Note: the PDK is modified. The flow below ran on IHP SG13G2 with a modified .lib file, in which the cells' delays, pin capacitances and power were randomly rescaled. The results are therefore not those of the original IHP SG13G2. The other PDK files (.lef, .gds, wire RC) are unchanged.

--- config.mk ---
export PLATFORM = ihp-sg13g2
export DESIGN_NAME = alu_arbiter_flat
export DESIGN_NICKNAME = d
export VERILOG_FILES = /design/src/rtl/alu_arb_pkg.sv /design/src/rtl/alu_arbiter_if.sv /design/src/rtl/rr_arb2.sv /design/src/rtl/alu_arbiter.sv /design/src/flat_wrapper.sv
export SDC_FILE = /design/constraint.sdc
export NUM_CORES = 1
export LEC_CHECK = 0
export BUFFER_PORTS_ARGS = -buffer_cell sg13g2_buf_2
export CORE_MARGIN = 20
export CORE_UTILIZATION = 41
export CTS_CLUSTER_SIZE = 5
export DETAILED_ROUTE_END_ITERATION = 8
export LIB_FILES = /design/modified/sg13g2_stdcell_typ_1p20V_25C.lib
export PLACE_DENSITY = 0.77
export SKIP_LAST_GASP = 1
export SYNTH_ARGS = -nofsm -noshare
export SYNTH_HDL_FRONTEND = slang
export SYNTH_SLANG_ARGS = --single-unit
--- constraint.sdc ---
create_clock -name clk -period 1.48 [get_ports clk]
set_input_delay 0.148 -clock clk [delete_from_list [all_inputs] [get_ports clk]]
set_output_delay 0.148 -clock clk [all_outputs]
set_load 0.05 [all_outputs]
--- src/rtl/alu_arb_pkg.sv ---
// Shared types and constants for the two-requester ALU arbiter/sequencer.
package alu_arb_pkg;
  localparam int NUM_REQ = 2;
  localparam int ALU_W   = 8;
  localparam int ALU_OPW = 3;

  typedef enum logic [1:0] {
    IDLE,
    EXEC,
    RESP
  } state_t;
endpackage

--- src/rtl/alu_arbiter_if.sv ---
// Requester, ALU and response channels of alu_arbiter; slave = arbiter side.
interface alu_arbiter_if
  import alu_arb_pkg::*;
#(
  parameter int WIDTH = ALU_W,
  parameter int OPW   = ALU_OPW
) ();
  logic             r0_valid;
  logic             r0_ready;
  logic [OPW-1:0]   r0_op;
  logic [WIDTH-1:0] r0_a;
  logic [WIDTH-1:0] r0_b;
  logic             r1_valid;
  logic             r1_ready;
  logic [OPW-1:0]   r1_op;
  logic [WIDTH-1:0] r1_a;
  logic [WIDTH-1:0] r1_b;

  logic [OPW-1:0]   alu_s;
  logic [WIDTH-1:0] alu_a;
  logic [WIDTH-1:0] alu_b;
  logic [WIDTH-1:0] alu_f;
  logic             alu_ovf;
  logic             alu_take_branch;

  logic             rsp_valid;
  logic             rsp_ready;
  logic             rsp_id;
  logic [WIDTH-1:0] rsp_f;
  logic             rsp_ovf;
  logic             rsp_branch;

  modport slave (
    input  r0_valid, r0_op, r0_a, r0_b, r1_valid, r1_op, r1_a, r1_b,
    output r0_ready, r1_ready,
    output alu_s, alu_a, alu_b,
    input  alu_f, alu_ovf, alu_take_branch,
    output rsp_valid, rsp_id, rsp_f, rsp_ovf, rsp_branch,
    input  rsp_ready
  );

  modport master (
    output r0_valid, r0_op, r0_a, r0_b, r1_valid, r1_op, r1_a, r1_b,
    input  r0_ready, r1_ready,
    input  alu_s, alu_a, alu_b,
    output alu_f, alu_ovf, alu_take_branch,
    input  rsp_valid, rsp_id, rsp_f, rsp_ovf, rsp_branch,
    output rsp_ready
  );
endinterface

--- src/rtl/rr_arb2.sv ---
// Combinational two-way round-robin grant; ties go to the requester not granted last.
module rr_arb2 (
  input  logic [1:0] valid,
  input  logic       last_grant,
  output logic [1:0] grant
);
  always_comb begin
    // NOTE: every always_comb output gets a default first so no path leaves it unassigned (no latch).
    grant = 2'b00;
    case (valid)
      2'b01:   grant = 2'b01;
      2'b10:   grant = 2'b10;
      2'b11:   grant = last_grant ? 2'b01 : 2'b10;
      default: grant = 2'b00;
    endcase
  end
endmodule

--- src/rtl/alu_arbiter.sv ---
// Round-robin arbiter and sequencer for the shared 8-bit ALU (IDLE -> EXEC -> RESP).
// Optional per-requester sticky overflow: define ALU_ARB_STICKY_OVF_EN.
module alu_arbiter
  import alu_arb_pkg::*;
#(
  parameter int WIDTH = ALU_W,
  parameter int OPW   = ALU_OPW
) (
  input  logic               clk,
  input  logic               rst,
  alu_arbiter_if.slave       bus,
  input  logic [NUM_REQ-1:0] ovf_clr,
  output logic [NUM_REQ-1:0] sticky_ovf,
  output logic               busy
);
  state_t             state, next_state;
  logic               last_grant;
  logic               cur_id;
  logic [NUM_REQ-1:0] grant;
  logic [NUM_REQ-1:0] hs;
  logic               accept;
  logic               acc_id;

  logic [OPW-1:0]     s_q;
  logic [WIDTH-1:0]   a_q, b_q, f_q;
  logic               rsp_id_q, ovf_q, br_q;

  rr_arb2 u_rr (
    .valid      ({bus.r1_valid, bus.r0_valid}),
    .last_grant (last_grant),
    .grant      (grant)
  );

  assign bus.r0_ready = (state == IDLE) && !rst && grant[0];
  assign bus.r1_ready = (state == IDLE) && !rst && grant[1];
  assign hs           = {bus.r1_valid & bus.r1_ready, bus.r0_valid & bus.r0_ready};
  assign accept       = |hs;
  assign acc_id       = hs[1];

  always_ff @(posedge clk or posedge rst) begin
    // NOTE: sequential state uses non-blocking assignments so every flop samples pre-edge values.
    if (rst) state <= IDLE;
    else     state <= next_state;
  end

  always_comb begin
    next_state = state;
    case (state)
      IDLE:    if (accept) next_state = EXEC;
      EXEC:    next_state = RESP;
      RESP:    if (bus.rsp_ready) next_state = IDLE;
      default: next_state = IDLE;
    endcase
  end

  // Pointer starts at 1 so requester 0 wins the first tie; it moves only on a handshake.
  always_ff @(posedge clk or posedge rst) begin
    if (rst) begin
      last_grant <= 1'b1;
      cur_id     <= 1'b0;
      s_q        <= '0;
      a_q        <= '0;
      b_q        <= '0;
    end else if (accept) begin
      last_grant <= acc_id;
      cur_id     <= acc_id;
      s_q        <= acc_id ? bus.r1_op : bus.r0_op;
      a_q        <= acc_id ? bus.r1_a  : bus.r0_a;
      b_q        <= acc_id ? bus.r1_b  : bus.r0_b;
    end
  end

  // Result fields keep their last values after the response is consumed.
  always_ff @(posedge clk or posedge rst) begin
    if (rst) begin
      f_q      <= '0;
      ovf_q    <= 1'b0;
      br_q     <= 1'b0;
      rsp_id_q <= 1'b0;
    end else if (state == EXEC) begin
      f_q      <= bus.alu_f;
      ovf_q    <= bus.alu_ovf;
      br_q     <= bus.alu_take_branch;
      rsp_id_q <= cur_id;
    end
  end

  assign bus.alu_s      = s_q;
  assign bus.alu_a      = a_q;
  assign bus.alu_b      = b_q;
  assign bus.rsp_valid  = (state == RESP);
  assign bus.rsp_id     = rsp_id_q;
  assign bus.rsp_f      = f_q;
  assign bus.rsp_ovf    = ovf_q;
  assign bus.rsp_branch = br_q;
  assign busy           = (state != IDLE);

`ifdef ALU_ARB_STICKY_OVF_EN
  logic [NUM_REQ-1:0] sticky_q;
  logic [NUM_REQ-1:0] sticky_set;

  always_comb begin
    sticky_set = '0;
    if (state == EXEC && bus.alu_ovf) sticky_set[cur_id] = 1'b1;
  end

  // Set is OR-ed in after the clear, so a same-cycle set wins.
  always_ff @(posedge clk or posedge rst) begin
    if (rst) sticky_q <= '0;
    else     sticky_q <= (sticky_q & ~ovf_clr) | sticky_set;
  end

  assign sticky_ovf = sticky_q;
`else
  logic unused_ovf_clr;
  assign unused_ovf_clr = ^ovf_clr;
  assign sticky_ovf     = '0;
`endif
endmodule

--- src/flat_wrapper.sv ---
// flat-port wrapper written by rule: the top's interface ports become plain ports
module alu_arbiter_flat import alu_arb_pkg::*;
#(
  parameter int WIDTH = ALU_W,
  parameter int OPW   = ALU_OPW
)
  (clk, rst, ovf_clr, sticky_ovf, busy, bus_r0_valid, bus_r0_op, bus_r0_a, bus_r0_b, bus_r1_valid, bus_r1_op, bus_r1_a, bus_r1_b, bus_r0_ready, bus_r1_ready, bus_alu_s, bus_alu_a, bus_alu_b, bus_alu_f, bus_alu_ovf, bus_alu_take_branch, bus_rsp_valid, bus_rsp_id, bus_rsp_f, bus_rsp_ovf, bus_rsp_branch, bus_rsp_ready);
  alu_arbiter_if #(.WIDTH(WIDTH), .OPW(OPW)) bus_i ();
  input  logic clk;
  input  logic rst;
  input  logic [NUM_REQ-1:0] ovf_clr;
  output logic [NUM_REQ-1:0] sticky_ovf;
  output logic busy;
  input wire logic [$bits(bus_i.r0_valid)-1:0] bus_r0_valid;
  input wire logic [$bits(bus_i.r0_op)-1:0] bus_r0_op;
  input wire logic [$bits(bus_i.r0_a)-1:0] bus_r0_a;
  input wire logic [$bits(bus_i.r0_b)-1:0] bus_r0_b;
  input wire logic [$bits(bus_i.r1_valid)-1:0] bus_r1_valid;
  input wire logic [$bits(bus_i.r1_op)-1:0] bus_r1_op;
  input wire logic [$bits(bus_i.r1_a)-1:0] bus_r1_a;
  input wire logic [$bits(bus_i.r1_b)-1:0] bus_r1_b;
  output wire logic [$bits(bus_i.r0_ready)-1:0] bus_r0_ready;
  output wire logic [$bits(bus_i.r1_ready)-1:0] bus_r1_ready;
  output wire logic [$bits(bus_i.alu_s)-1:0] bus_alu_s;
  output wire logic [$bits(bus_i.alu_a)-1:0] bus_alu_a;
  output wire logic [$bits(bus_i.alu_b)-1:0] bus_alu_b;
  input wire logic [$bits(bus_i.alu_f)-1:0] bus_alu_f;
  input wire logic [$bits(bus_i.alu_ovf)-1:0] bus_alu_ovf;
  input wire logic [$bits(bus_i.alu_take_branch)-1:0] bus_alu_take_branch;
  output wire logic [$bits(bus_i.rsp_valid)-1:0] bus_rsp_valid;
  output wire logic [$bits(bus_i.rsp_id)-1:0] bus_rsp_id;
  output wire logic [$bits(bus_i.rsp_f)-1:0] bus_rsp_f;
  output wire logic [$bits(bus_i.rsp_ovf)-1:0] bus_rsp_ovf;
  output wire logic [$bits(bus_i.rsp_branch)-1:0] bus_rsp_branch;
  input wire logic [$bits(bus_i.rsp_ready)-1:0] bus_rsp_ready;
  assign bus_i.r0_valid = bus_r0_valid;
  assign bus_i.r0_op = bus_r0_op;
  assign bus_i.r0_a = bus_r0_a;
  assign bus_i.r0_b = bus_r0_b;
  assign bus_i.r1_valid = bus_r1_valid;
  assign bus_i.r1_op = bus_r1_op;
  assign bus_i.r1_a = bus_r1_a;
  assign bus_i.r1_b = bus_r1_b;
  assign bus_r0_ready = bus_i.r0_ready;
  assign bus_r1_ready = bus_i.r1_ready;
  assign bus_alu_s = bus_i.alu_s;
  assign bus_alu_a = bus_i.alu_a;
  assign bus_alu_b = bus_i.alu_b;
  assign bus_i.alu_f = bus_alu_f;
  assign bus_i.alu_ovf = bus_alu_ovf;
  assign bus_i.alu_take_branch = bus_alu_take_branch;
  assign bus_rsp_valid = bus_i.rsp_valid;
  assign bus_rsp_id = bus_i.rsp_id;
  assign bus_rsp_f = bus_i.rsp_f;
  assign bus_rsp_ovf = bus_i.rsp_ovf;
  assign bus_rsp_branch = bus_i.rsp_branch;
  assign bus_i.rsp_ready = bus_rsp_ready;
  alu_arbiter #(.WIDTH(WIDTH), .OPW(OPW)) u_core (.clk(clk), .rst(rst), .bus(bus_i), .ovf_clr(ovf_clr), .sticky_ovf(sticky_ovf), .busy(busy));
endmodule
--- ihp-sg13g2_excerpts/config.mk ---
# Some lines of ihp-sg13g2/config.mk
# A value set with ?= is a default, which the design's own settings replace.
export DONT_USE_CELLS += \
sg13g2_lgcp_1 \
sg13g2_sighold \
sg13g2_slgcp_1 \
sg13g2_dfrbp_2
export MIN_ROUTING_LAYER    ?= Metal2
export MAX_ROUTING_LAYER    ?= Metal5
--- ihp-sg13g2_excerpts/tech.lef ---
# Some lines of ihp-sg13g2/lef/sg13g2_tech.lef
LAYER Metal1
  TYPE ROUTING ;
  DIRECTION HORIZONTAL ;
  PITCH 0.42 ;
  WIDTH 0.16 ;
END Metal1
LAYER Metal2
  TYPE ROUTING ;
  DIRECTION VERTICAL ;
  PITCH 0.48 ;
  WIDTH 0.20 ;
END Metal2
LAYER Metal3
  TYPE ROUTING ;
  DIRECTION HORIZONTAL ;
  PITCH 0.42 ;
  WIDTH 0.20 ;
END Metal3
LAYER Metal4
  TYPE ROUTING ;
  DIRECTION VERTICAL ;
  PITCH 0.48 ;
  WIDTH 0.20 ;
END Metal4
LAYER Metal5
  TYPE ROUTING ;
  DIRECTION HORIZONTAL ;
  PITCH 0.42 ;
  WIDTH 0.20 ;
END Metal5
# Some lines of ihp-sg13g2/lef/sg13g2_stdcell.lef
SITE CoreSite
  CLASS CORE ;
  SIZE 0.48 BY 3.78 ;
END CoreSite
--- ihp-sg13g2_excerpts/setRC.tcl ---
# Some lines of ihp-sg13g2/setRC.tcl
# kohm/um and pF/um, for estimates until the routed wires are extracted.
set_layer_rc -layer Metal2 -resistance 2.53519E-03 -capacitance 1.69121E-04
set_layer_rc -layer Metal3 -resistance 1.54329E-03 -capacitance 1.82832E-04
set_layer_rc -layer Metal4 -resistance 6.31424E-04 -capacitance 1.66454E-04
set_layer_rc -layer Metal5 -resistance 6.84051E-04 -capacitance 8.57431E-05
set_wire_rc -signal -resistance 2.07259E-03 -capacitance 1.73072E-04
set_wire_rc -clock -resistance 2.48603E-03 -capacitance 1.44812E-04
--- ihp-sg13g2_excerpts/modified/cells.lib ---
/* modified .lib: these are not the original PDK's values */
/* An excerpt, not the whole library; the values are the modified ones that the flow read. It holds,
   for a selection of cell families, the type with the most total area after synthesis (run 1). It
   also covers part of the worst setup path after synthesis (run 1). Some of that path's arcs have
   their delay table, with only the index points near the path's slews and loads. Where several
   tables fit an arc's edges, the slowest sets its delay; tables that set no delay on this path are
   left out. Further tables are examples, with their first few index points only. Other cells,
   attributes and tables are omitted. */
/* /design/modified/sg13g2_stdcell_typ_1p20V_25C.lib (modified) */
library (sg13g2_stdcell_typ_1p20V_25C) {
  delay_model : table_lookup;
  capacitive_load_unit (1,pf);
  leakage_power_unit : "1pW";
  time_unit : "1ns";
  voltage_unit : "1V";
  input_threshold_pct_fall : 50;
  input_threshold_pct_rise : 50;
  nom_voltage : 1.2;
  output_threshold_pct_fall : 50;
  output_threshold_pct_rise : 50;
  slew_lower_threshold_pct_fall : 20;
  slew_lower_threshold_pct_rise : 20;
  slew_upper_threshold_pct_fall : 80;
  slew_upper_threshold_pct_rise : 80;
  power_lut_template (POWER_7x7ds1) {
    variable_1 : input_transition_time;
    variable_2 : total_output_net_capacitance;
  }
  lu_table_template (TIMING_DELAY_7x7ds1) {
    variable_1 : input_net_transition;
    variable_2 : total_output_net_capacitance;
  }
  power_lut_template (passive_POWER_7x1ds1) {
    variable_1 : input_transition_time;
  }
  cell (sg13g2_a22oi_1) {
    area : 10.8486;
    cell_leakage_power : 55.546;
    pin (Y) {
      direction : "output";
      function : "!((A1*A2)+(B1*B2))";
      timing () {
        related_pin : "A1";
        timing_sense : negative_unate;
        timing_type : combinational;
        cell_rise (TIMING_DELAY_7x7ds1) {
          index_1 ("0.0186, 0.0966, 0.174");
          index_2 ("0.001, 0.0234, 0.039");
          values ( \
            "0.0573198, 0.196683, 0.292285", \
            "0.0869497, 0.231987, 0.327985", \
            "0.10457, 0.261374, 0.35823" \
          );
        }
      }
      internal_power () {
        related_pin : "B2";
        rise_power (POWER_7x7ds1) {
          index_1 ("0.0186, 0.0966");
          index_2 ("0.001, 0.0234");
          values ( \
            "0.00273246, 0.00299048", \
            "0.00245284, 0.00275172" \
          );
        }
      }
    }
    pin (A1) {
      direction : "input";
      capacitance : 0.00279325;
      rise_capacitance : 0.00277251;
      fall_capacitance : 0.00281399;
    }
    pin (A2) {
      direction : "input";
      capacitance : 0.00278612;
      rise_capacitance : 0.00283235;
      fall_capacitance : 0.0027399;
    }
    pin (B1) {
      direction : "input";
      capacitance : 0.00273408;
      rise_capacitance : 0.00285754;
      fall_capacitance : 0.00261063;
    }
    pin (B2) {
      direction : "input";
      capacitance : 0.00271385;
      rise_capacitance : 0.00277091;
      fall_capacitance : 0.0026568;
    }
  }
  cell (sg13g2_and3_1) {
    area : 12.7008;
    cell_leakage_power : 57.1982;
    pin (X) {
      direction : "output";
      function : "(A*B*C)";
      timing () {
        related_pin : "A";
        timing_sense : positive_unate;
        timing_type : combinational;
        cell_rise (TIMING_DELAY_7x7ds1) {
          index_1 ("0.0186, 0.0966");
          index_2 ("0.001, 0.0234, 0.039");
          values ( \
            "0.128558, 0.236676, 0.299544", \
            "0.174031, 0.28288, 0.346159" \
          );
        }
      }
    }
    pin (A) {
      direction : "input";
      capacitance : 0.00314429;
      rise_capacitance : 0.00313546;
      fall_capacitance : 0.00315311;
    }
    pin (B) {
      direction : "input";
      capacitance : 0.00311787;
      rise_capacitance : 0.0031701;
      fall_capacitance : 0.00306564;
    }
    pin (C) {
      direction : "input";
      capacitance : 0.00312788;
      rise_capacitance : 0.003195;
      fall_capacitance : 0.00306075;
    }
  }
  cell (sg13g2_buf_8) {
    area : 23.5872;
    cell_leakage_power : 561.079;
    pin (X) {
      direction : "output";
      function : "A";
      timing () {
        related_pin : "A";
        timing_sense : positive_unate;
        timing_type : combinational;
        cell_rise (TIMING_DELAY_7x7ds1) {
          index_1 ("0.3294, 0.6408");
          index_2 ("0.001, 0.1872, 0.312");
          values ( \
            "0.253843, 0.386574, 0.457971", \
            "0.334759, 0.483257, 0.553494" \
          );
        }
      }
    }
    pin (A) {
      direction : "input";
      capacitance : 0.0107929;
      rise_capacitance : 0.0109732;
      fall_capacitance : 0.0106126;
    }
  }
  cell (sg13g2_dfrbpq_1) {
    area : 48.9888;
    cell_leakage_power : 199.101;
    pin (Q) {
      direction : "output";
      function : "IQ";
      timing () {
        related_pin : "CLK";
        timing_sense : non_unate;
        timing_type : rising_edge;
        cell_rise (TIMING_DELAY_7x7ds1) {
          index_1 ("0.0186, 0.0966");
          index_2 ("0.001, 0.0234");
          values ( \
            "0.253225, 0.358921", \
            "0.31409, 0.420717" \
          );
        }
      }
    }
    pin (CLK) {
      direction : "input";
      capacitance : 0.0026312;
      rise_capacitance : 0.00282088;
      fall_capacitance : 0.00240989;
      internal_power () {
        rise_power (passive_POWER_7x1ds1) {
          index_1 ("0.0186, 0.0966, 0.174");
          values ( \
            "0.00817463, 0.00788877, 0.00790831" \
          );
        }
      }
    }
    pin (D) {
      direction : "input";
      capacitance : 0.00134864;
      rise_capacitance : 0.00133905;
      fall_capacitance : 0.00135823;
    }
    pin (RESET_B) {
      direction : "input";
      capacitance : 0.00483233;
      rise_capacitance : 0.00484176;
      fall_capacitance : 0.00482446;
    }
    ff (IQ,IQN) {
      clear : "RESET_B'";
      clocked_on : "CLK";
      next_state : "D";
    }
  }
  cell (sg13g2_inv_1) {
    area : 5.4432;
    cell_leakage_power : 46.6224;
    pin (Y) {
      direction : "output";
      function : "!(A)";
      timing () {
        related_pin : "A";
        timing_sense : negative_unate;
        timing_type : combinational;
        cell_rise (TIMING_DELAY_7x7ds1) {
          index_1 ("0.0186, 0.0966, 0.174");
          index_2 ("0.001, 0.0234, 0.039");
          values ( \
            "0.0211816, 0.0874438, 0.131981", \
            "0.0410284, 0.1312, 0.177512", \
            "0.0509431, 0.165861, 0.217574" \
          );
        }
      }
    }
    pin (A) {
      direction : "input";
      capacitance : 0.00372769;
      rise_capacitance : 0.00379496;
      fall_capacitance : 0.00366042;
    }
  }
  cell (sg13g2_mux2_1) {
    area : 18.144;
    cell_leakage_power : 118.243;
    pin (X) {
      direction : "output";
      function : "(!S*A0)+(S*A1)";
      timing () {
        related_pin : "S";
        timing_sense : negative_unate;
        timing_type : combinational;
        when : "(A0 * !A1)";
        cell_fall (TIMING_DELAY_7x7ds1) {
          index_1 ("0.0186, 0.0966");
          index_2 ("0.001, 0.0234, 0.039");
          values ( \
            "0.259195, 0.382759, 0.450317", \
            "0.321625, 0.445054, 0.51284" \
          );
        }
      }
      internal_power () {
        related_pin : "S";
        rise_power (POWER_7x7ds1) {
          index_1 ("0.0186, 0.0966, 0.174");
          index_2 ("0.001, 0.0234");
          values ( \
            "0.011346, 0.0118217", \
            "0.0112318, 0.0116834", \
            "0.0111928, 0.0115559" \
          );
        }
      }
    }
    pin (A0) {
      direction : "input";
      capacitance : 0.00347569;
      rise_capacitance : 0.00352876;
      fall_capacitance : 0.0034226;
    }
    pin (A1) {
      direction : "input";
      capacitance : 0.00360576;
      rise_capacitance : 0.00365862;
      fall_capacitance : 0.0035529;
    }
    pin (S) {
      direction : "input";
      capacitance : 0.00631289;
      rise_capacitance : 0.00637074;
      fall_capacitance : 0.00625504;
    }
  }
  cell (sg13g2_nand2_1) {
    area : 7.2576;
    cell_leakage_power : 39.8103;
    pin (Y) {
      direction : "output";
      function : "!(A*B)";
      timing () {
        related_pin : "A";
        timing_sense : negative_unate;
        timing_type : combinational;
        cell_rise (TIMING_DELAY_7x7ds1) {
          index_1 ("0.0186, 0.0966");
          index_2 ("0.001, 0.0234");
          values ( \
            "0.0395293, 0.151137", \
            "0.0760477, 0.225353" \
          );
        }
      }
    }
    pin (A) {
      direction : "input";
      capacitance : 0.00328996;
      rise_capacitance : 0.00333751;
      fall_capacitance : 0.00324241;
    }
    pin (B) {
      direction : "input";
      capacitance : 0.00339506;
      rise_capacitance : 0.00352947;
      fall_capacitance : 0.00326063;
    }
  }
  cell (sg13g2_nor2b_1) {
    area : 9.072;
    cell_leakage_power : 95.0883;
    pin (Y) {
      direction : "output";
      function : "!(A+!B_N)";
      timing () {
        related_pin : "B_N";
        timing_sense : positive_unate;
        timing_type : combinational;
        cell_rise (TIMING_DELAY_7x7ds1) {
          index_1 ("0.0966, 0.174, 0.3294");
          index_2 ("0.001, 0.0234, 0.039");
          values ( \
            "0.186609, 0.419463, 0.578889", \
            "0.224771, 0.457945, 0.617312", \
            "0.279058, 0.513642, 0.673381" \
          );
        }
      }
    }
    pin (A) {
      direction : "input";
      capacitance : 0.00362512;
      rise_capacitance : 0.00371675;
      fall_capacitance : 0.00353348;
    }
    pin (B_N) {
      direction : "input";
      capacitance : 0.00280975;
      rise_capacitance : 0.0028472;
      fall_capacitance : 0.00277232;
    }
  }
  cell (sg13g2_o21ai_1) {
    area : 9.072;
    cell_leakage_power : 102.578;
    pin (Y) {
      direction : "output";
      function : "!((A1+A2)*B1)";
      timing () {
        related_pin : "A1";
        timing_sense : negative_unate;
        timing_type : combinational;
        cell_rise (TIMING_DELAY_7x7ds1) {
          index_1 ("0.0186, 0.0966, 0.174");
          index_2 ("0.001, 0.0234");
          values ( \
            "0.0935781, 0.313078", \
            "0.133488, 0.358445", \
            "0.159438, 0.397271" \
          );
        }
      }
    }
    pin (A1) {
      direction : "input";
      capacitance : 0.00333783;
      rise_capacitance : 0.00342954;
      fall_capacitance : 0.00324613;
    }
    pin (A2) {
      direction : "input";
      capacitance : 0.00330719;
      rise_capacitance : 0.00349226;
      fall_capacitance : 0.00312212;
    }
    pin (B1) {
      direction : "input";
      capacitance : 0.00317753;
      rise_capacitance : 0.00326662;
      fall_capacitance : 0.00308844;
    }
  }
  cell (sg13g2_or2_2) {
    area : 10.8864;
    cell_leakage_power : 124.408;
    pin (X) {
      direction : "output";
      function : "(A+B)";
      timing () {
        related_pin : "A";
        timing_sense : positive_unate;
        timing_type : combinational;
        cell_rise (TIMING_DELAY_7x7ds1) {
          index_1 ("0.0186, 0.0966");
          index_2 ("0.001, 0.0468");
          values ( \
            "0.0778956, 0.161679", \
            "0.126503, 0.211185" \
          );
        }
      }
    }
    pin (A) {
      direction : "input";
      capacitance : 0.00316836;
      rise_capacitance : 0.00315324;
      fall_capacitance : 0.00318349;
    }
    pin (B) {
      direction : "input";
      capacitance : 0.00294588;
      rise_capacitance : 0.00301348;
      fall_capacitance : 0.00287827;
    }
  }
  cell (sg13g2_tielo) {
    area : 7.2576;
    cell_leakage_power : 22.5607;
    pin (L_LO) {
      direction : "output";
      function : "0";
    }
  }
}
# results with the modified .lib
# Use of the excerpt's cells after synthesis (run 1)
# synth_cell_usage
cell	count	area_um2
dfrbpq_1	34	1665.6
a22oi_1	19	206.1
mux2_1	11	199.6
inv_1	24	130.6
nand2_1	14	101.6
buf_8	4	94.3
o21ai_1	9	81.6
nor2b_1	2	18.1
and3_1	1	12.7
or2_2	1	10.9
tielo	1	7.3
types not in the excerpt (9)	25	250.4
total	145	2778.9

# Cell delays on the worst setup path before layout (run 1)
# OpenSTA, ideal clock, no wires.
# synth_path_start
path_kind	register -> register
launch_clk_at_ns	0.0000
# synth_path_arcs
cell	arc	edge_in_out	input_transition_ns	load_cap_pF	arc_delay_ns
dfrbpq_1	CLK->Q	rise->rise	0.0000	0.0167	0.3127
nor2b_1	B_N->Y	rise->rise	0.1255	0.0237	0.4370
buf_8	A->X	rise->rise	0.3761	0.0598	0.3086
mux2_1	S->X	rise->fall	0.0931	0.0014	0.3208
# synth_path_end
t_arrival_ns	1.3791
t_required_ns	1.2566
slack_ns	-0.1225

# results with the modified .lib
==> impl_metrics.yaml, run 1 <==
outcome:
  status: "complete, but fails checks"
  violations: "negative setup slack"
floorplanning:
  die_w_um: 122
  core_area_mm2: 0.00652
  start_util_pct: 42.7
  rows: 21
  die_area_mm2: 0.0150
  io_pins: 91
  die_h_um: 122
  taps: 0
power_and_ir_drop:
  powerDensity_mw_per_mm2: 757
  p_leak_uw: 0.0860
  ir_worst_vdd_v: 0.00592
synth:
  yosysTopAreaCell: "dfrbpq_1"
  ys_seq_elements: 34
  syn-cell-area_mm2: 0.00278
  netlist_top_cells_area: "dfrbpq_1, a22oi_1, mux2_1"
  yosys.area.top_type_share_pct: 59.9
  synth_area_per_cell_um2: 19.2
  yosysSeqAreaShare_pct: 59.9
  ys_warn_count: 1
  yosysUniqueCellTypes: 20
  synthCells: 145
worst_setup_path:
  reg2reg_from: "u_core.state[1]$_DFFE_PP0P_"
  r2r_cells: 8
  r2r_slack_ps: -290
  crit_required_ps: 1330
  cp_cell_sequence: "nor3_2 > buf_1 > and3_2 > buf_8"
  end_kind: "output pin"
  worstReg2RegEnd: "u_core.bus.alu_a[0]$_DFFE_PP0P_"
  critPathTopFamily: "simple AND/OR/NAND/NOR gates"
  cpPeakStageDelay_ps: 340
  cp_max_fo: 3
  crit_buf_inv: 2
  cp_slowest_cell: "dfrbpq_2"
  startpoint_type: "flip-flop"
  crit_arrival_ps: 1640
  critical_path_class: "flip-flop to output pin"
detailed_routing:
  route.metal4.wl_um: 249
  vias: 1573
  ant_nets: 0
  drc_errors: 0
  drt_pass1_iterations: 4
  highest_layer: "Metal4"
  wl_metal2_um: 4150
  wl_per_cell_um: 25.9
  drt-vias-per-instance: 5.21
  metal3_length_um: 3420
  totalWireLength_um: 7820
  dr.first_iter.drc_count: 58
placed_design:
  io_buffers: 86
  post-place-ws_ps: -134
  placed_cells: 246
  dp_hpwl_um: 5570
  place_congestion: 0.598
timing:
  hold_viol: 0
  rsz0062_at_grt: "true"
  relSlewSlack_pct: 89.6
  fin_skew_ps: 9.95
  fmax_mhz: 560
  post-route-period-util_pct: 121
  fin_ws_ps: -305
  slew_viol_final: 0
  tightest_slew_ps: 261
  fanout_violations: 0
  setup_viol: 36
  min_period_ps: 1780
layout:
  fillers: 274
  final_cells: 302
  num_antenna_cells: 0
  seqCellArea_mm2: 0.00167
  drive_above_1_share_pct: 42.7
  multi_input_area_um2: 842
  syn_to_final_growth_pct: 66.2
  nNetsFinal: 352
hold_path:
  whs_endpoint: "u_core.bus.alu_b[6]$_DFFE_PP0P_"
  worstHoldPathCells: 3
  hp-class: "input port to flip-flop"
  hold_start: "bus_r1_b[6]"
grt:
  track_usage_pct: 7.02
  grt_first_pass_wirelength_um: 10900
  grt_pass1_vias: 1613
  antenna_found_initial: 0
  grt_max_degree: 9
  overflow: 0
cts:
  clkLatencyLatePin_ps: 430
  cts-root-buf: "buf_4"
  cts_made_buffers: 9
  htreeDepth: 3
  clockBufferDepth: 2
  cts_tree: "done"
  path_clk_slew_ps: 80
  cts_sinks: 34
run:
  cap_violations: 0
-- synth_stat cells --
library cell and number:
dfrbpq_1 34, inv_1 24, a22oi_1 19, nand2_1 14
a21oi_1 13, mux2_1 11, o21ai_1 9, buf_8 4
buf_1 3, buf_4 3, nor2b_1 2, a21o_1 1
and3_1 1, buf_2 1, inv_4 1, nand2b_1 1
nand3_1 1, nor3_2 1, or2_2 1, tielo 1
-- placed cells by master, fill, tap and decap left out --
master / n
buf_2: 93
dlygate4sd3_1: 34
dfrbpq_1: 32
inv_1: 24
a22oi_1: 19
buf_1: 19
nand2_1: 14
buf_4: 12
mux2_1: 11
o21ai_1: 9
buf_8: 8
a21oi_2: 7
a21oi_1: 6
nor2b_2: 2
tielo: 2
dfrbpq_2: 2
nor3_2: 1
nand2b_1: 1
nand3_1: 1
inv_8: 1
and3_2: 1
a21o_1: 1
or2_2: 1
buf_16: 1
-- power breakdown --
| group | switching, uW | total (uW) | internal [uW] |
|---|---|---|---|
| Clock | 226 | 442 | 216 |
| Combinational | 1030 | 1580 | 546 |
| Sequential | 159 | 1470 | 1320 |
| Total | 1420 | 3500 | 2080 |
-- worst max path at each step --
stage	to	start	slack [ps]	depth (start not counted)
5_1_grt	bus_r1_ready	u_core.state[1]$_DFFE_PP0P_	-400	5
6_report	bus_r0_ready	u_core.state[1]$_DFFE_PP0P_	-300	4
2_1_floorplan	u_core.bus.alu_a[3]$_DFFE_PP0P_	u_core.state[0]$_DFFE_PP0P_	-20	7
3_3_place_gp	u_core.bus.alu_a[2]$_DFFE_PP0P_	u_core.state[0]$_DFFE_PP0P_	-90	7
3_5_place_dp	u_core.bus.alu_a[2]$_DFFE_PP0P_	u_core.state[0]$_DFFE_PP0P_	-130	7
4_1_cts	bus_r1_ready	u_core.state[1]$_DFFE_PP0P_	-300	5
-- metal layers --
metal	vias to the layer above	global-route usage [%]
Metal1	817	-
Metal2	714	17.9
Metal3	42	10.7
Metal4	0	0.422
Metal5	-	0
-- logic make-up after synthesis --
kind of cell	synth area share [%]
buffers and inverters	11.2
muxes	7.18
other	0.261
and+or+nand+nor	6.40
DFF	59.9
AOI/OAI and AO/OA	15.1
-- state kept, by name, indices dropped and copies added (netlist names), 2 cells and up --
| register | cells |
|---|---|
| u_core.bus.alu_b | 8 |
| u_core.bus.alu_a | 8 |
| u_core.state | 2 |
| u_core.bus.alu_s | 3 |
| u_core.bus.rsp_f | 8 |
-- worst min-delay path, stage by stage --
cell	delay (ps)
buf_2	100
a22oi_1	90
o21ai_1	60
-- stage by stage --
step	hold slack [ps]	total power, uW	utilization [%]	cell area [um2]	setup TNS, ps
final	19.1	3500	70.9	4620	-6510
after global routing	5.00	3660	70.9	4620	-9710
after CTS	12.8	3490	69.7	4540	-5420
after detailed placement	430	2970	57.7	3760	-2170
after global placement	419	2940	57.7	3760	-1560
after floorplan	300	2530	-	2850	-140
-- final cells by class --
class                           instances  area share (%)
Clock buffer                           16            3.93
Inverter                               25            3.22
Multi-Input combinational cell         74            18.2
Timing Repair Buffer                  151            38.2
Tie cell                                2           0.314
Sequential cell                        34            36.1
-- repair_timing --
| item | CTS | global route |
|---|---|---|
| endpoints found under the hold margin | 19 | 2 |
| setup endpoints to repair | 31 | 37 |
| resized for setup | 13 | 5 |
| hold buffers | 32 | 2 |
| setup buffers | 5 | 3 |
| pin swaps | 3 | 4 |
No activity file was read; power rests on OpenSTA's default activity.
==> run 2: changes to the inputs <==
--- a/config.mk
+++ b/config.mk
@@ -5,13 +5,15 @@
 export SDC_FILE = /design/constraint.sdc
 export NUM_CORES = 1
 export LEC_CHECK = 0
+export ABC_AREA = 1
 export BUFFER_PORTS_ARGS = -buffer_cell sg13g2_buf_2
 export CORE_MARGIN = 20
-export CORE_UTILIZATION = 41
+export CORE_UTILIZATION = 43
 export CTS_CLUSTER_SIZE = 5
 export DETAILED_ROUTE_END_ITERATION = 8
 export LIB_FILES = /design/modified/sg13g2_stdcell_typ_1p20V_25C.lib
-export PLACE_DENSITY = 0.77
+export PLACE_DENSITY = 0.78
+export RECOVER_POWER = 25
 export SKIP_LAST_GASP = 1
 export SYNTH_ARGS = -nofsm -noshare
 export SYNTH_HDL_FRONTEND = slang
# results with the modified .lib
==> impl_metrics.yaml, run 2 <==
outcome:
  status: "complete, but fails checks"
  violations: "negative setup slack"
timing:
  min_period_ps: 1620
  hold_viol: 0
  fin_ws_ps: -139
  tns_ps: -2180
  fanout_violations: 0
  rsz0062_at_grt: "true"
  fin_skew_ps: 7.43
  fmax_mhz: 618
  relSlewSlack_pct: 85.6
  slew_viol_final: 0
  tightest_slew_ps: 362
  post-route-period-util_pct: 109
  setup_viol: 22
  whs_ps: 37.1
floorplanning:
  rows: 21
  start_util_pct: 45.8
  io_pins: 91
  die_area_mm2: 0.0154
  taps: 0
  die_h_um: 124
  die_w_um: 124
  core_area_mm2: 0.00667
cts:
  cts_made_buffers: 9
  htreeDepth: 3
  clockBufferDepth: 2
  clkLatencyLatePin_ps: 410
  path_clk_slew_ps: 70
  cts_tree: "done"
  cts_sinks: 34
  cts-root-buf: "buf_4"
synth:
  synthCells: 192
  ys_top_cells_by_count: "inv_1, a21oi_1, dfrbpq_1, nand2_1, nor2b_1"
  ys_warn_count: 1
  syn-cell-area_mm2: 0.00306
  ys_seq_elements: 34
  synth_ff_type: "dfrbpq_1"
  yosysSeqAreaShare_pct: 54.5
  yosysUniqueCellTypes: 18
  yosysTopAreaCell: "dfrbpq_1"
  netlist_top_cells_area: "dfrbpq_1, a21oi_1, inv_1"
  synth_area_per_cell_um2: 15.9
  yosys.area.top_type_share_pct: 54.5
  yosysMostFrequentCell: "inv_1"
placed_design:
  io_buffers: 86
  dp_hpwl_um: 6120
  place_congestion: 0.542
  placed_area_mm2: 0.00393
run:
  cap_violations: 0
layout:
  drive_above_1_share_pct: 39.2
  utilization_pct: 65.3
  seqCellArea_mm2: 0.00167
  layout_common_cells: "buf_2, inv_1, a21oi_1"
  num_antenna_cells: 0
  nNetsFinal: 365
  multi_input_area_um2: 980
  stdcell_area_mm2: 0.00435
  layout_commonest_cell: "buf_2"
  syn_to_final_growth_pct: 42.4
  fillers: 349
power_and_ir_drop:
  finalPower_uw: 3810
  powerDensity_mw_per_mm2: 877
  p_leak_uw: 0.0844
  p_sw_uw: 1600
  p_seq_share_pct: 39.9
  intPower_uw: 2210
  p_clk_share_pct: 11.3
  switching_share_pct: 42.0
  ir_worst_vdd_v: 0.00612
  p_comb_share_pct: 48.9
worst_setup_path:
  cp_slowest_cell: "dfrbpq_2"
  cp_cell_sequence: "or3_2 > a21oi_2 > buf_8 > buf_16"
  critPathTopFamily: "buffers and inverters"
  crit_arrival_ps: 1470
  crit_buf_inv: 2
  end_kind: "output pin"
  startpoint_type: "flip-flop"
  cp_max_fo: 3
  crit_required_ps: 1330
  critical_path_class: "flip-flop to output pin"
  cpPeakStageDelay_ps: 330
grt:
  antenna_found_initial: 0
  grt_first_pass_wirelength_um: 11500
  grt_max_degree: 9
  grt_pass1_vias: 1640
  track_usage_pct: 6.79
  overflow: 0
detailed_routing:
  totalWireLength_um: 7650
  metal3_length_um: 3040
  wl_per_cell_um: 24.4
  vias: 1558
  dr.first_iter.drc_count: 53
  wl_metal2_um: 4550
  ant_nets: 0
  drc_errors: 0
  route.metal4.wl_um: 55
  drt_pass1_iterations: 4
  drt-vias-per-instance: 4.96
hold_path:
  hp-class: "input port to flip-flop"
==> run 2: worst reg2reg max path, stage delays in order, from the launching register on <==
cell	delay, ps
dfrbpq_2	330
or3_2	250
buf_1	180
a21oi_2	180
buf_2	270
nor2b_1	100
a21oi_1	100
inv_1	40
==> run 2: power by group through the flow <==
stage / Sequential (uW) / Clock (uW) / Combinational (uW)
final: 1520 / 431 / 1860
after global routing: 1550 / 472 / 1990
after CTS: 1520 / 445 / 1840
after detailed placement: 1540 / 0 / 1750
after global placement: 1520 / 0 / 1720
after floorplan: 2140 / 0 / 623
==> run 2: what timing repair did <==
| action | in CTS | in global routing |
|---|---|---|
| pin swaps | 3 | 3 |
| hold endpoints to repair | 1 | 0 |
| hold buffers | 1 | 0 |
| resized for setup | 20 | 11 |
| setup buffers | 6 | 2 |
| endpoints found under the setup margin | 17 | 30 |
==> run 2: cell type report <==
cell class,count,share of cell area [%]
sequential,34,38.4
timing repair buffer,116,28.1
multi-input combinational,95,22.5
inverter,52,6.63
clock buffer,15,4.00
tie,2,0.334
==> run 2: kinds of logic after synthesis <==
family	after synthesis	share of synthesized area, %
simple gates	32	8.85
other cells	1	0.238
flops	34	54.5
buf+inv	62	13.4
compound gates	52	16.4
mux	11	6.53
==> run 2: through the flow <==
| step | setup slack, ps | instances |
|---|---|---|
| floorplan | 22.0 | 193 |
| global placement | 17.9 | 290 |
| detailed placement | -24.8 | 290 |
| CTS | -124 | 312 |
| global route | -220 | 314 |
| finish | -139 | 314 |
==> run 2: final timing paths <==
| path | end | startpoint | cells after the start | slack (ps) |
|---|---|---|---|---|
| setup / recovery | bus_r1_ready | u_core.state[1]$_DFFE_PP0P_ | 4 | -140 |
| max in group asynchronous | u_core.bus.rsp_ovf$_DFFE_PP0P_ | rst | 3 | 700 |
| setup reg to reg | u_core.bus.alu_a[3]$_DFFE_PP0P_ | u_core.state[1]$_DFFE_PP0P_ | 7 | -130 |
| min in group asynchronous | u_core.bus.rsp_id$_DFFE_PP0P_ | rst | 2 | 230 |
| hold / removal | u_core.bus.alu_b[3]$_DFFE_PP0P_ | bus_r0_b[3] | 3 | 40 |
| hold reg to reg | u_core.cur_id$_DFFE_PP0P_ | u_core.cur_id$_DFFE_PP0P_ | 2 | 490 |
==> run 2: layer usage <==
metal / vias up / global-route usage [%] / part of all wire, %
Metal1: 866 / - / -
Metal2: 680 / 19.0 / 59
Metal3: 12 / 9.44 / 40
Metal4: 0 / 0 / 0.72
Metal5: - / 0 / 0
==> run 3: changes to the inputs <==
--- a/config.mk
+++ b/config.mk
@@ -6,7 +6,7 @@
 export NUM_CORES = 1
 export LEC_CHECK = 0
 export ABC_AREA = 1
-export BUFFER_PORTS_ARGS = -buffer_cell sg13g2_buf_2
+export BUFFER_PORTS_ARGS = -buffer_cell sg13g2_buf_4
 export CORE_MARGIN = 20
 export CORE_UTILIZATION = 43
 export CTS_CLUSTER_SIZE = 5
# results with the modified .lib
==> impl_metrics.yaml, run 3 (same netlist as run 2, synthesis figures left out) <==
detailed_routing:
  vias: 1544
  totalWireLength_um: 7500
  drt-vias-per-instance: 4.98
  dr.first_iter.drc_count: 83
  drt_pass1_iterations: 4
  wl_metal2_um: 4340
  route.metal4.wl_um: 67
  ant_nets: 0
  wl_per_cell_um: 24.2
  drc_errors: 0
  metal3_length_um: 3090
layout:
  drive_above_1_share_pct: 39.7
  syn_to_final_growth_pct: 55.8
  layout_commonest_cell: "buf_4"
  final_cells: 310
  nNetsFinal: 361
  fillers: 319
  layout_common_cells: "buf_4, inv_1, a21oi_1"
  num_antenna_cells: 0
worst_setup_path:
  cp_slowest_cell: "dfrbpq_2"
  crit_end: "u_core.bus.alu_a[1]$_DFFE_PP0P_"
  cpMostUsedCell: "a21oi_1"
  crit_arrival_ps: 1810
  r2r_slack_ps: -100
  critPathTopFamily: "buffers and inverters"
  critical_path_class: "flip-flop to flip-flop"
  startpoint_type: "flip-flop"
  cp_max_fo: 6
  cp_cell_sequence: "or3_2 > buf_1 > a21oi_2 > inv_4 > buf_2 > a21oi_1 > a21oi_1 > inv_1"
  end_kind: "flip-flop"
  r2r_cells: 8
  cpPeakStageDelay_ps: 330
  reg2reg_from: "u_core.state[0]$_DFFE_PP0P_"
  startpoint: "u_core.state[0]$_DFFE_PP0P_"
  cp_num_cells: 8
  crit_buf_inv: 4
  worstReg2RegEnd: "u_core.bus.alu_a[1]$_DFFE_PP0P_"
  crit_required_ps: 1710
timing:
  fin_skew_ps: 9.24
  whs_ps: 31.1
  min_period_ps: 1580
  post-route-period-util_pct: 107
  fanout_violations: 0
  tightest_slew_ps: 354
  rsz0062_at_grt: "true"
  setup_viol: 31
  hold_viol: 0
  fin_ws_ps: -98.4
  fmax_mhz: 634
  slew_viol_final: 0
  relSlewSlack_pct: 85.9
  tns_ps: -2130
run:
  cap_violations: 0
hold_path:
  hold_start: "bus_rsp_ready"
  hp-class: "input port to flip-flop"
power_and_ir_drop:
  p_leak_uw: 0.0841
  powerDensity_mw_per_mm2: 837
  p_comb_share_pct: 50.5
  ir_worst_vdd_v: 0.00856
  intPower_uw: 2360
  switching_share_pct: 40.7
  p_clk_share_pct: 11.0
  p_sw_uw: 1620
  p_seq_share_pct: 38.5
  finalPower_uw: 3980
placed_design:
  placed_cells: 288
  io_buffers: 86
  place_congestion: 0.545
  dp_hpwl_um: 6050
cts:
  holdBufCountCts: 0
  clockBufferDepth: 2
  cts_tree: "done"
  cts-root-buf: "buf_4"
  clkLatencyLatePin_ps: 420
  path_clk_slew_ps: 70
  htreeDepth: 3
  cts_sinks: 34
  cts_made_buffers: 9
floorplanning:
  die_h_um: 124
  core_area_mm2: 0.00667
  io_pins: 91
  die_area_mm2: 0.0154
  start_util_pct: 45.8
  rows: 21
  taps: 0
  die_w_um: 124
grt:
  track_usage_pct: 6.77
  grt_pass1_vias: 1658
  overflow: 0
  antenna_found_initial: 0
  grt_max_degree: 9
  grt_first_pass_wirelength_um: 11400
outcome:
  violations: "negative setup slack"
  status: "complete, but fails checks"
==> run 3: layout make-up <==
type	instances	area, um2	area share, %
clock buffers	15	174	3.66
tie cells	2	14.5	0.305
multi-input cells	95	980	20.6
repair buffers	112	1630	34.2
flip-flops and latches	34	1670	35.1
inverters	52	294	6.17
==> run 3: stage by stage <==
stage	util, %	worst slack [ps]	cell area [um2]
final	71.4	-98.4	4760
after global routing	71.4	-168	4760
after CTS	69.7	-102	4650
after detailed placement	65.6	23.9	4380
after global placement	65.6	47.7	4380
after floorplan	-	22.0	3060
==> run 3: per-layer routing <==
layer   vias up  part of all wire, %  track usage [%]
Metal1      853                    -                -
Metal2      672                   58             17.8
Metal3       19                   41             10.2
Metal4        0                 0.89                0
Metal5        -                    0                0
==> run 3: worst min-delay path, stage by stage <==
cell and delay [ps]:
buf_4 110, inv_1 30, a21oi_1 90, inv_1 30
==> run 3: timing repair <==
action	CTS	global route
pin swaps	2	3
resized for setup	8	17
setup endpoints to repair	5	33
setup buffers	7	0
==> run 3: power groups by stage <==
stage	clock [uW]	combinational [uW]	sequential, uW
finish	438	2010	1530
global route	478	2140	1560
CTS	445	1950	1530
detailed placement	0	1900	1550
global placement	0	1880	1540
floorplan	0	623	2140
==> run 3: worst min-delay path by stage <==
stage                                             end  slack (ps)  cells after the start
final                     u_core.state[1]$_DFFE_PP0P_          30                      4
after floorplan           u_core.state[1]$_DFFE_PP0P_         330                      3
after CTS                 u_core.state[1]$_DFFE_PP0P_          40                      4
after global placement      u_core.cur_id$_DFFE_PP0P_         450                      2
after detailed placement    u_core.cur_id$_DFFE_PP0P_         460                      2
after global routing      u_core.state[1]$_DFFE_PP0P_          10                      4
